$ cat src/rtl/mnist_job_sequencer_if.sv
// mnist_job_sequencer_if
//   Bundles the datapath-facing signals of the job sequencer.
//   Layer control : o_LAYER_START, o_LAYER_SEL, o_IMG_IDX (to core), i_LAYER_DONE (from core)
//   Score stream  : i_SCORE_VALID, i_SCORE_DATA (from core), o_SCORE_READY (to core)
//   Output buffer : o_OUTBUF_WE, o_OUTBUF_ADDR, o_OUTBUF_DATA (to buffer write port)
//   master = sequencer side, slave = MLP core / output buffer side.
//   Index widths are clamped to at least 1 bit so single-image/single-layer
//   configurations stay legal.
interface mnist_job_sequencer_if #(
    parameter int IMGNUM = 10,
    parameter int NLAYER = 3,
    parameter int NCLASS = 10,
    parameter int FPW    = 32
);
    localparam int OAW = (IMGNUM * NCLASS > 1) ? $clog2(IMGNUM * NCLASS) : 1;
    localparam int LSW = (NLAYER > 1) ? $clog2(NLAYER) : 1;
    localparam int IW  = (IMGNUM > 1) ? $clog2(IMGNUM) : 1;

    logic           o_LAYER_START;
    logic [LSW-1:0] o_LAYER_SEL;
    logic [IW-1:0]  o_IMG_IDX;
    logic           i_LAYER_DONE;
    logic           i_SCORE_VALID;
    logic [FPW-1:0] i_SCORE_DATA;
    logic           o_SCORE_READY;
    logic           o_OUTBUF_WE;
    logic [OAW-1:0] o_OUTBUF_ADDR;
    logic [FPW-1:0] o_OUTBUF_DATA;

    modport master (
        output o_LAYER_START, o_LAYER_SEL, o_IMG_IDX, o_SCORE_READY,
               o_OUTBUF_WE, o_OUTBUF_ADDR, o_OUTBUF_DATA,
        input  i_LAYER_DONE, i_SCORE_VALID, i_SCORE_DATA
    );

    modport slave (
        input  o_LAYER_START, o_LAYER_SEL, o_IMG_IDX, o_SCORE_READY,
               o_OUTBUF_WE, o_OUTBUF_ADDR, o_OUTBUF_DATA,
        output i_LAYER_DONE, i_SCORE_VALID, i_SCORE_DATA
    );
endinterface

$ cat src/rtl/mnist_job_sequencer.sv
// mnist_job_sequencer
//   Job sequencer for the DSDMNIST accelerator. A rising edge on i_START (in
//   IDLE) walks all IMGNUM images: per image one layer-start pulse per MLP
//   layer, then NCLASS scores are drained into the output buffer at a running
//   base address. Completion raises o_IRQ_DONE (1 cycle) and latches o_LED_DONE.
//   Ports:
//     i_CLK, i_RST (sync, active high), i_START (level, edge-triggered)
//     o_BUSY, o_IRQ_DONE, o_LED_DONE, o_CYCLES (job cycle count)
//     bus : mnist_job_sequencer_if.master (layer control, score stream, outbuf)
//   Optional feature macro: MNIST_SEQ_PERFCNT_EN enables the saturating busy
//   cycle counter on o_CYCLES; when undefined o_CYCLES is tied to 0.
//   All outputs are flops; decoded outputs are computed from the next state.
module mnist_job_sequencer #(
    parameter int IMGNUM = 10,
    parameter int NLAYER = 3,
    parameter int NCLASS = 10,
    parameter int FPW    = 32
) (
    input  logic        i_CLK,
    input  logic        i_RST,
    input  logic        i_START,
    output logic        o_BUSY,
    output logic        o_IRQ_DONE,
    output logic        o_LED_DONE,
    output logic [31:0] o_CYCLES,
    mnist_job_sequencer_if.master bus
);
    localparam int OAW = (IMGNUM * NCLASS > 1) ? $clog2(IMGNUM * NCLASS) : 1;
    localparam int LSW = (NLAYER > 1) ? $clog2(NLAYER) : 1;
    localparam int IW  = (IMGNUM > 1) ? $clog2(IMGNUM) : 1;
    localparam int KW  = (NCLASS > 1) ? $clog2(NCLASS) : 1;

    localparam logic [2:0] S_IDLE    = 3'd0;
    localparam logic [2:0] S_LSTART  = 3'd1;
    localparam logic [2:0] S_LWAIT   = 3'd2;
    localparam logic [2:0] S_COLLECT = 3'd3;
    localparam logic [2:0] S_NEXT    = 3'd4;
    localparam logic [2:0] S_DONE    = 3'd5;

    logic [2:0]     state_q, state_d;
    logic           start_q;
    logic [IW-1:0]  img_q, img_d;
    logic [LSW-1:0] layer_q, layer_d;
    logic [KW-1:0]  k_q, k_d;
    logic [OAW-1:0] base_q, base_d;
    logic           busy_q, busy_d;
    logic           irq_q, irq_d;
    logic           led_q, led_d;
    logic           lstart_q, lstart_d;
    logic           ready_q, ready_d;
    logic           we_q, we_d;
    logic [OAW-1:0] addr_q, addr_d;
    logic [FPW-1:0] data_q, data_d;
    logic           start_edge_s;
    logic           accept_s;

    assign start_edge_s = i_START & ~start_q;
    assign accept_s     = start_edge_s && (state_q == S_IDLE);

    // Next-state, counter and registered-output computation.
    always_comb begin
        state_d = state_q;
        img_d   = img_q;
        layer_d = layer_q;
        k_d     = k_q;
        base_d  = base_q;
        led_d   = led_q;
        we_d    = 1'b0;
        addr_d  = addr_q;
        data_d  = data_q;
        case (state_q)
            S_IDLE: begin
                if (accept_s) begin
                    state_d = S_LSTART;
                    img_d   = '0;
                    layer_d = '0;
                    base_d  = '0;
                    k_d     = '0;
                    led_d   = 1'b0;
                end else begin
                    state_d = S_IDLE;
                end
            end
            S_LSTART: begin
                state_d = S_LWAIT;
            end
            S_LWAIT: begin
                if (bus.i_LAYER_DONE) begin
                    if (layer_q == LSW'(NLAYER - 1)) begin
                        k_d     = '0;
                        state_d = S_COLLECT;
                    end else begin
                        layer_d = layer_q + LSW'(1);
                        state_d = S_LSTART;
                    end
                end else begin
                    state_d = S_LWAIT;
                end
            end
            S_COLLECT: begin
                // ready_q is high exactly while in COLLECT, so valid alone
                // qualifies the handshake here.
                if (bus.i_SCORE_VALID && ready_q) begin
                    we_d   = 1'b1;
                    addr_d = base_q + OAW'(k_q);
                    data_d = bus.i_SCORE_DATA;
                    k_d    = k_q + KW'(1);
                    if (k_q == KW'(NCLASS - 1)) begin
                        state_d = S_NEXT;
                    end else begin
                        state_d = S_COLLECT;
                    end
                end else begin
                    state_d = S_COLLECT;
                end
            end
            S_NEXT: begin
                if (img_q == IW'(IMGNUM - 1)) begin
                    state_d = S_DONE;
                    led_d   = 1'b1;
                end else begin
                    img_d   = img_q + IW'(1);
                    layer_d = '0;
                    base_d  = base_q + OAW'(NCLASS);
                    state_d = S_LSTART;
                end
            end
            S_DONE: begin
                state_d = S_IDLE;
            end
            default: begin
                state_d = S_IDLE;
            end
        endcase
        busy_d   = (state_d != S_IDLE);
        irq_d    = (state_d == S_DONE);
        lstart_d = (state_d == S_LSTART);
        ready_d  = (state_d == S_COLLECT);
    end

    // State, counters and output registers with synchronous reset.
    always_ff @(posedge i_CLK) begin
        if (i_RST) begin
            state_q  <= S_IDLE;
            start_q  <= 1'b0;
            img_q    <= '0;
            layer_q  <= '0;
            k_q      <= '0;
            base_q   <= '0;
            busy_q   <= 1'b0;
            irq_q    <= 1'b0;
            led_q    <= 1'b0;
            lstart_q <= 1'b0;
            ready_q  <= 1'b0;
            we_q     <= 1'b0;
            addr_q   <= '0;
            data_q   <= '0;
        end else begin
            state_q  <= state_d;
            start_q  <= i_START;
            img_q    <= img_d;
            layer_q  <= layer_d;
            k_q      <= k_d;
            base_q   <= base_d;
            busy_q   <= busy_d;
            irq_q    <= irq_d;
            led_q    <= led_d;
            lstart_q <= lstart_d;
            ready_q  <= ready_d;
            we_q     <= we_d;
            addr_q   <= addr_d;
            data_q   <= data_d;
        end
    end

`ifdef MNIST_SEQ_PERFCNT_EN
    logic [31:0] cycles_q, cycles_d;

    // Busy-cycle counter: cleared on an accepted start, saturating, holds in IDLE.
    always_comb begin
        if (accept_s) begin
            cycles_d = 32'd0;
        end else if (busy_q && (cycles_q != 32'hFFFF_FFFF)) begin
            cycles_d = cycles_q + 32'd1;
        end else begin
            cycles_d = cycles_q;
        end
    end

    // Busy-cycle counter register.
    always_ff @(posedge i_CLK) begin
        if (i_RST) begin
            cycles_q <= 32'd0;
        end else begin
            cycles_q <= cycles_d;
        end
    end

    assign o_CYCLES = cycles_q;
`else
    assign o_CYCLES = 32'd0;
`endif

    assign o_BUSY            = busy_q;
    assign o_IRQ_DONE        = irq_q;
    assign o_LED_DONE        = led_q;
    assign bus.o_LAYER_START = lstart_q;
    assign bus.o_LAYER_SEL   = layer_q;
    assign bus.o_IMG_IDX     = img_q;
    assign bus.o_SCORE_READY = ready_q;
    assign bus.o_OUTBUF_WE   = we_q;
    assign bus.o_OUTBUF_ADDR = addr_q;
    assign bus.o_OUTBUF_DATA = data_q;
endmodule

$ cat src/flat_wrapper.sv
// flat-port wrapper written by rule: the top's interface ports become plain ports
module mnist_job_sequencer_flat 
#(
    parameter int IMGNUM = 10,
    parameter int NLAYER = 3,
    parameter int NCLASS = 10,
    parameter int FPW    = 32
)
  (i_CLK, i_RST, i_START, o_BUSY, o_IRQ_DONE, o_LED_DONE, o_CYCLES, bus_o_LAYER_START, bus_o_LAYER_SEL, bus_o_IMG_IDX, bus_o_SCORE_READY, bus_o_OUTBUF_WE, bus_o_OUTBUF_ADDR, bus_o_OUTBUF_DATA, bus_i_LAYER_DONE, bus_i_SCORE_VALID, bus_i_SCORE_DATA);
  mnist_job_sequencer_if #(.IMGNUM(IMGNUM), .NLAYER(NLAYER), .NCLASS(NCLASS), .FPW(FPW)) bus_i ();
  input  logic i_CLK;
  input  logic i_RST;
  input  logic i_START;
  output logic o_BUSY;
  output logic o_IRQ_DONE;
  output logic o_LED_DONE;
  output logic [31:0] o_CYCLES;
  output wire logic [$bits(bus_i.o_LAYER_START)-1:0] bus_o_LAYER_START;
  output wire logic [$bits(bus_i.o_LAYER_SEL)-1:0] bus_o_LAYER_SEL;
  output wire logic [$bits(bus_i.o_IMG_IDX)-1:0] bus_o_IMG_IDX;
  output wire logic [$bits(bus_i.o_SCORE_READY)-1:0] bus_o_SCORE_READY;
  output wire logic [$bits(bus_i.o_OUTBUF_WE)-1:0] bus_o_OUTBUF_WE;
  output wire logic [$bits(bus_i.o_OUTBUF_ADDR)-1:0] bus_o_OUTBUF_ADDR;
  output wire logic [$bits(bus_i.o_OUTBUF_DATA)-1:0] bus_o_OUTBUF_DATA;
  input wire logic [$bits(bus_i.i_LAYER_DONE)-1:0] bus_i_LAYER_DONE;
  input wire logic [$bits(bus_i.i_SCORE_VALID)-1:0] bus_i_SCORE_VALID;
  input wire logic [$bits(bus_i.i_SCORE_DATA)-1:0] bus_i_SCORE_DATA;
  assign bus_o_LAYER_START = bus_i.o_LAYER_START;
  assign bus_o_LAYER_SEL = bus_i.o_LAYER_SEL;
  assign bus_o_IMG_IDX = bus_i.o_IMG_IDX;
  assign bus_o_SCORE_READY = bus_i.o_SCORE_READY;
  assign bus_o_OUTBUF_WE = bus_i.o_OUTBUF_WE;
  assign bus_o_OUTBUF_ADDR = bus_i.o_OUTBUF_ADDR;
  assign bus_o_OUTBUF_DATA = bus_i.o_OUTBUF_DATA;
  assign bus_i.i_LAYER_DONE = bus_i_LAYER_DONE;
  assign bus_i.i_SCORE_VALID = bus_i_SCORE_VALID;
  assign bus_i.i_SCORE_DATA = bus_i_SCORE_DATA;
  mnist_job_sequencer #(.IMGNUM(IMGNUM), .NLAYER(NLAYER), .NCLASS(NCLASS), .FPW(FPW)) u_core (.i_CLK(i_CLK), .i_RST(i_RST), .i_START(i_START), .o_BUSY(o_BUSY), .o_IRQ_DONE(o_IRQ_DONE), .o_LED_DONE(o_LED_DONE), .o_CYCLES(o_CYCLES), .bus(bus_i));
endmodule
$ cat config.mk
export PLATFORM = ihp-sg13g2
export DESIGN_NAME = mnist_job_sequencer_flat
export DESIGN_NICKNAME = d
export VERILOG_FILES = /design/src/rtl/mnist_job_sequencer_if.sv /design/src/rtl/mnist_job_sequencer.sv /design/src/flat_wrapper.sv
export SDC_FILE = /design/constraint.sdc
export NUM_CORES = 1
export LEC_CHECK = 0
export ABC_CLOCK_PERIOD_IN_PS = 2900
export BUFFER_PORTS_ARGS = -buffer_cell sg13g2_buf_2
export CAP_MARGIN = 30
export CORE_ASPECT_RATIO = 0.6
export CORE_MARGIN = 25
export CORE_UTILIZATION = 45
export DETAILED_ROUTE_END_ITERATION = 8
export HOLD_SLACK_MARGIN = 0.05
export PLACE_DENSITY = 0.73
export SYNTH_ARGS = -nofsm -noshare
export SYNTH_HDL_FRONTEND = slang
export SYNTH_SLANG_ARGS = --single-unit
$ cat constraint.sdc
create_clock -name i_CLK -period 2.9 [get_ports i_CLK]
set_input_delay 0.29 -clock i_CLK [delete_from_list [all_inputs] [get_ports i_CLK]]
set_output_delay 0.29 -clock i_CLK [all_outputs]
set_load 0.01 [all_outputs]
==> summary.md <==
| Metric | Value |
|---|---|
| Slew @ Worst Pin | `about 420 ps` |
| Post-CTS Resized | `0` |
| Die height | `roughly 140 um` |
| Die width | `just under 200 um` |
| Routability congestion estimate from global placement | `0.5532` |
| Most common cell on crit path | `buf_1` |
| Post-CTS setup buffers | `0` |
| Worst slack at placement | `~1200 ps` |
| Final hold violation count | `0` |
| Combinational family with the most area after synthesis | `simple AND/OR/NAND/NOR gates` |
| Area Growth Syn to Fin | `33.49%` |
| Sequential fraction of the synthesis area | `53.57%` |
| Critical path class | `register to register` |
| Arrival time at the worst endpoint | `between 1500 and 2000 ps` |
| IO Port Bufs | `87` |
| Drc violations | `0` |
| # diodes | `0` |
| Worst slew margin | `83.29%` |
| Global-route wire length before repair | `19740 um` |
| Starting density of the core | `approximately 46%` |
| GRT Residual Overflow | `0` |
| Hold WS | `between 150 and 200 ps` |
| Commonest cells after routing, fill and taps aside | `87 x buf_2, 81 x nand2_1, 65 x dfrbpq_1, 65 x tiehi, 52 x a21oi_1` |
| Max-fanout violation count | `1` |
| Delay-heaviest family, CP | `simple AND/OR/NAND/NOR gates` |
| Data required time of the critical path | `slightly above 3000 ps` |
| Avg Synthesized Cell Area | `about 16 um^2` |
| RSZ-0062 raised after global routing | `no` |
| PwrDens | `roughly 320 mW/mm^2` |
| Placed insts | `around 520` |
| WL/cell | `between 20 and 25 um` |
| Max Clock Skew | `~10 ps` |
| Share of the synthesized area in the top cell type | `53.57%` |
| Latest clock arrival within the worst-skew pair | `a little under 300 ps` |
| Multiplexer share of the synthesized area | `less than 1%` |
| Metal3 GRT Util | `approximately a tenth` |
| Mapped Area | `slightly below 0.006 mm^2` |
| Crit path cell chain | `nand2_2 > nor3_1 > buf_1 > buf_1 > buf_1 > nand2_1 > a21oi_1` |
| #FFs+latches synth | `65` |
| Worst VDD drop | `just over 3 mV` |
| Cell count along the critical path | `7` |
| Top FF cell, synth | `dfrbpq_1` |
| Initial antenna violation count | `0` |
| Fin nets | `around 580` |
| Setup violations, final | `0` |
| Top cells by area, synth | `dfrbpq_1 54%, nand2_1 9.9%, a21oi_1 7.9%` |
| Post-DP HPWL | `10690 um` |
| DRT antenna net count | `0` |
| Fin crit share | `a little over half` |
| Simple-gate share of the synthesized area | `between 20% and 30%` |
| Die Area | `around 0.028 mm^2` |
| Logic gate share of total power | `3.6%` |
| Sink Count | `65` |
| Maxcap violations | `0` |
| Initial DRC count | `between 150 and 200` |
| # Taps | `0` |
| Via count | `about 2700` |
| Num rows | `23` |
| GRT busiest layer | `Metal2` |
| Post-CTS Hold Fix Bufs | `0` |
| Clk pwr share | `47.2%` |
| CP max stage delay | `approximately 350 ps` |
| Commonest non-fill, non-tap cell in the layout | `buf_2` |
| Final Slew Violations | `0` |
| XOR/XNOR Fraction of Synth Area | `roughly 2.4%` |
| Dominant cell type by area after synthesis | `dfrbpq_1` |
| CTS Root Cell | `buf_8` |
| Post-Layout Cell Count | `554` |
| Synth cell types | `39` |
| Core box area | `about 0.013 mm^2` |
| Psw | `a little over 0.4 mW` |
| Max Freq | `637.5 MHz` |
| HP Class | `input port to register` |
| Vias in the first global route | `around 2900` |
| Largest net degree at the start of global routing | `17` |
| CP max FO | `8` |
| Worst R2R Path Depth | `7` |
| Mapped Cells | `between 300 and 400` |
| Final WS setup | `between 1000 and 1500 ps` |
| Gr usage total | `~6.4%` |
| Startpoint types | `register` |
| Int Pwr | `2.098 mW` |
| CTS tree | `done` |
| Reg power frac | `49.2%` |
| Setup_tns | `0 ps` |
| GR Layer Usage Metal4 | `less than 1%` |
| Switching Share | `between 15 and 20%` |
| Status | `finished with violations` |
| Failing checks | `max-fanout violations` |
| Worst-path clk slew | `roughly 30 ps` |
| I/O pins | `120` |
| 1st-pass router iterations | `4` |
| CP max stage cell | `nor3_1` |
| Wirelength, routed | `~13000 um` |
| Critical path buffer and inverter count | `3` |
| Metal2 GRT Util | `between 10% and 20%` |
| Vias/cell | `roughly 4.9` |
| Deepest clock path buffer count | `2` |
| Share of cells above drive strength 1 | `between 20% and 30%` |
| Kind of end point of the critical path | `register` |
| Post-layout minimum cycle time | `1569 ps` |
| Compound-Gate Fraction of Synth Area | `13.00%` |
| H-tree Lvls | `4` |
| Synth warnings | `1` |
| LEAKAGE | `350.3 nW` |
| CTS buffer count | `17` |
| Hold depth | `2` |
==> synth_stat cells, types with 2 or more instances <==
| cell | count |
|---|---|
| inv_1 | 8 |
| a221oi_1 | 6 |
| nor2b_1 | 6 |
| o21ai_1 | 14 |
| nor2_1 | 21 |
| xor2_1 | 3 |
| nor3_1 | 7 |
| buf_8 | 4 |
| a21oi_1 | 52 |
| xnor2_1 | 7 |
| nor2b_2 | 2 |
| or2_1 | 5 |
| nand2b_1 | 5 |
| nand2b_2 | 2 |
| nor4_1 | 2 |
| nand4_1 | 2 |
| buf_1 | 39 |
| buf_2 | 8 |
| a22oi_1 | 3 |
| dfrbpq_1 | 65 |
| nor2_2 | 2 |
| a21o_1 | 2 |
| nand3_1 | 5 |
| nand2_1 | 81 |
| and2_1 | 3 |
| mux2_1 | 3 |
| buf_4 | 2 |
==> stage by stage <==
stage	total power, mW	util (%)	instance area [um^2]
global placement	1.326	55.27	7103
detailed placement	1.327	55.27	7103
floorplan	1.304	-	6633
finish	2.503	61.73	7934
CTS	2.516	61.73	7934
global route	2.579	61.73	7934
==> logic make-up after synthesis <==
kind of cell	after synthesis
simple gates	150
compound gates	79
flops	65
buf+inv	62
xor+xnor	10
mux	3
other cells	2
==> power by group through the flow <==
stage                     clock, mW  combinational, mW  sequential, mW
after global routing           1.25              0.101            1.23
final                          1.18             0.0908            1.23
after CTS                      1.20             0.0857            1.23
after floorplan                   0             0.0614            1.24
after detailed placement          0             0.0852            1.24
after global placement            0             0.0841            1.24
==> registers in the layout (all words and copies together), names as in the netlist <==
| register | cells |
|---|---|
| u_core.bus.o_OUTBUF_DATA | 32 |
| u_core.bus.o_SCORE_READY | 1 |
| u_core.bus.o_LAYER_SEL | 2 |
| u_core.o_BUSY | 1 |
| u_core.state_q | 3 |
| u_core.bus.o_IMG_IDX | 4 |
| u_core.bus.o_LAYER_START | 1 |
| u_core.o_LED_DONE | 1 |
| u_core.base_q | 6 |
| u_core.bus.o_OUTBUF_WE | 1 |
| u_core.k_q | 4 |
| u_core.o_IRQ_DONE | 1 |
| u_core.bus.o_OUTBUF_ADDR | 7 |
| u_core.start_q | 1 |
==> worst paths after layout <==
path,startpoint,slack (ps),end
worst max-delay path,u_core.state_q[1],1330,u_core.bus.o_OUTBUF_DATA[8]
worst min-delay path,i_RST,160,u_core.start_q
worst max register to register,u_core.state_q[1],1330,u_core.bus.o_OUTBUF_DATA[8]
worst min register to register,u_core.o_LED_DONE,290,u_core.o_LED_DONE
==> cell type report <==
| cell class | instances | area (um^2) |
|---|---|---|
| clock buffers | 17 | 749.3 |
| clock inverters | 15 | 81.65 |
| fillers | 688 | 4919 |
| inverters | 9 | 50.80 |
| multi-input cells | 242 | 2215 |
| flip-flops and latches | 65 | 3184 |
| tie cells | 97 | 704.0 |
| repair buffers | 109 | 948.9 |
==> per-layer routing <==
layer | wire length, um | up-vias | part of all wire (%)
Metal5 | 1 | - | 0.0076
Metal4 | 244 | 2 | 1.9
Metal3 | 5917 | 37 | 45
Metal2 | 7014 | 1182 | 53
Metal1 | - | 1508 | -
Note: power is estimated with default switching activity, not from simulation.
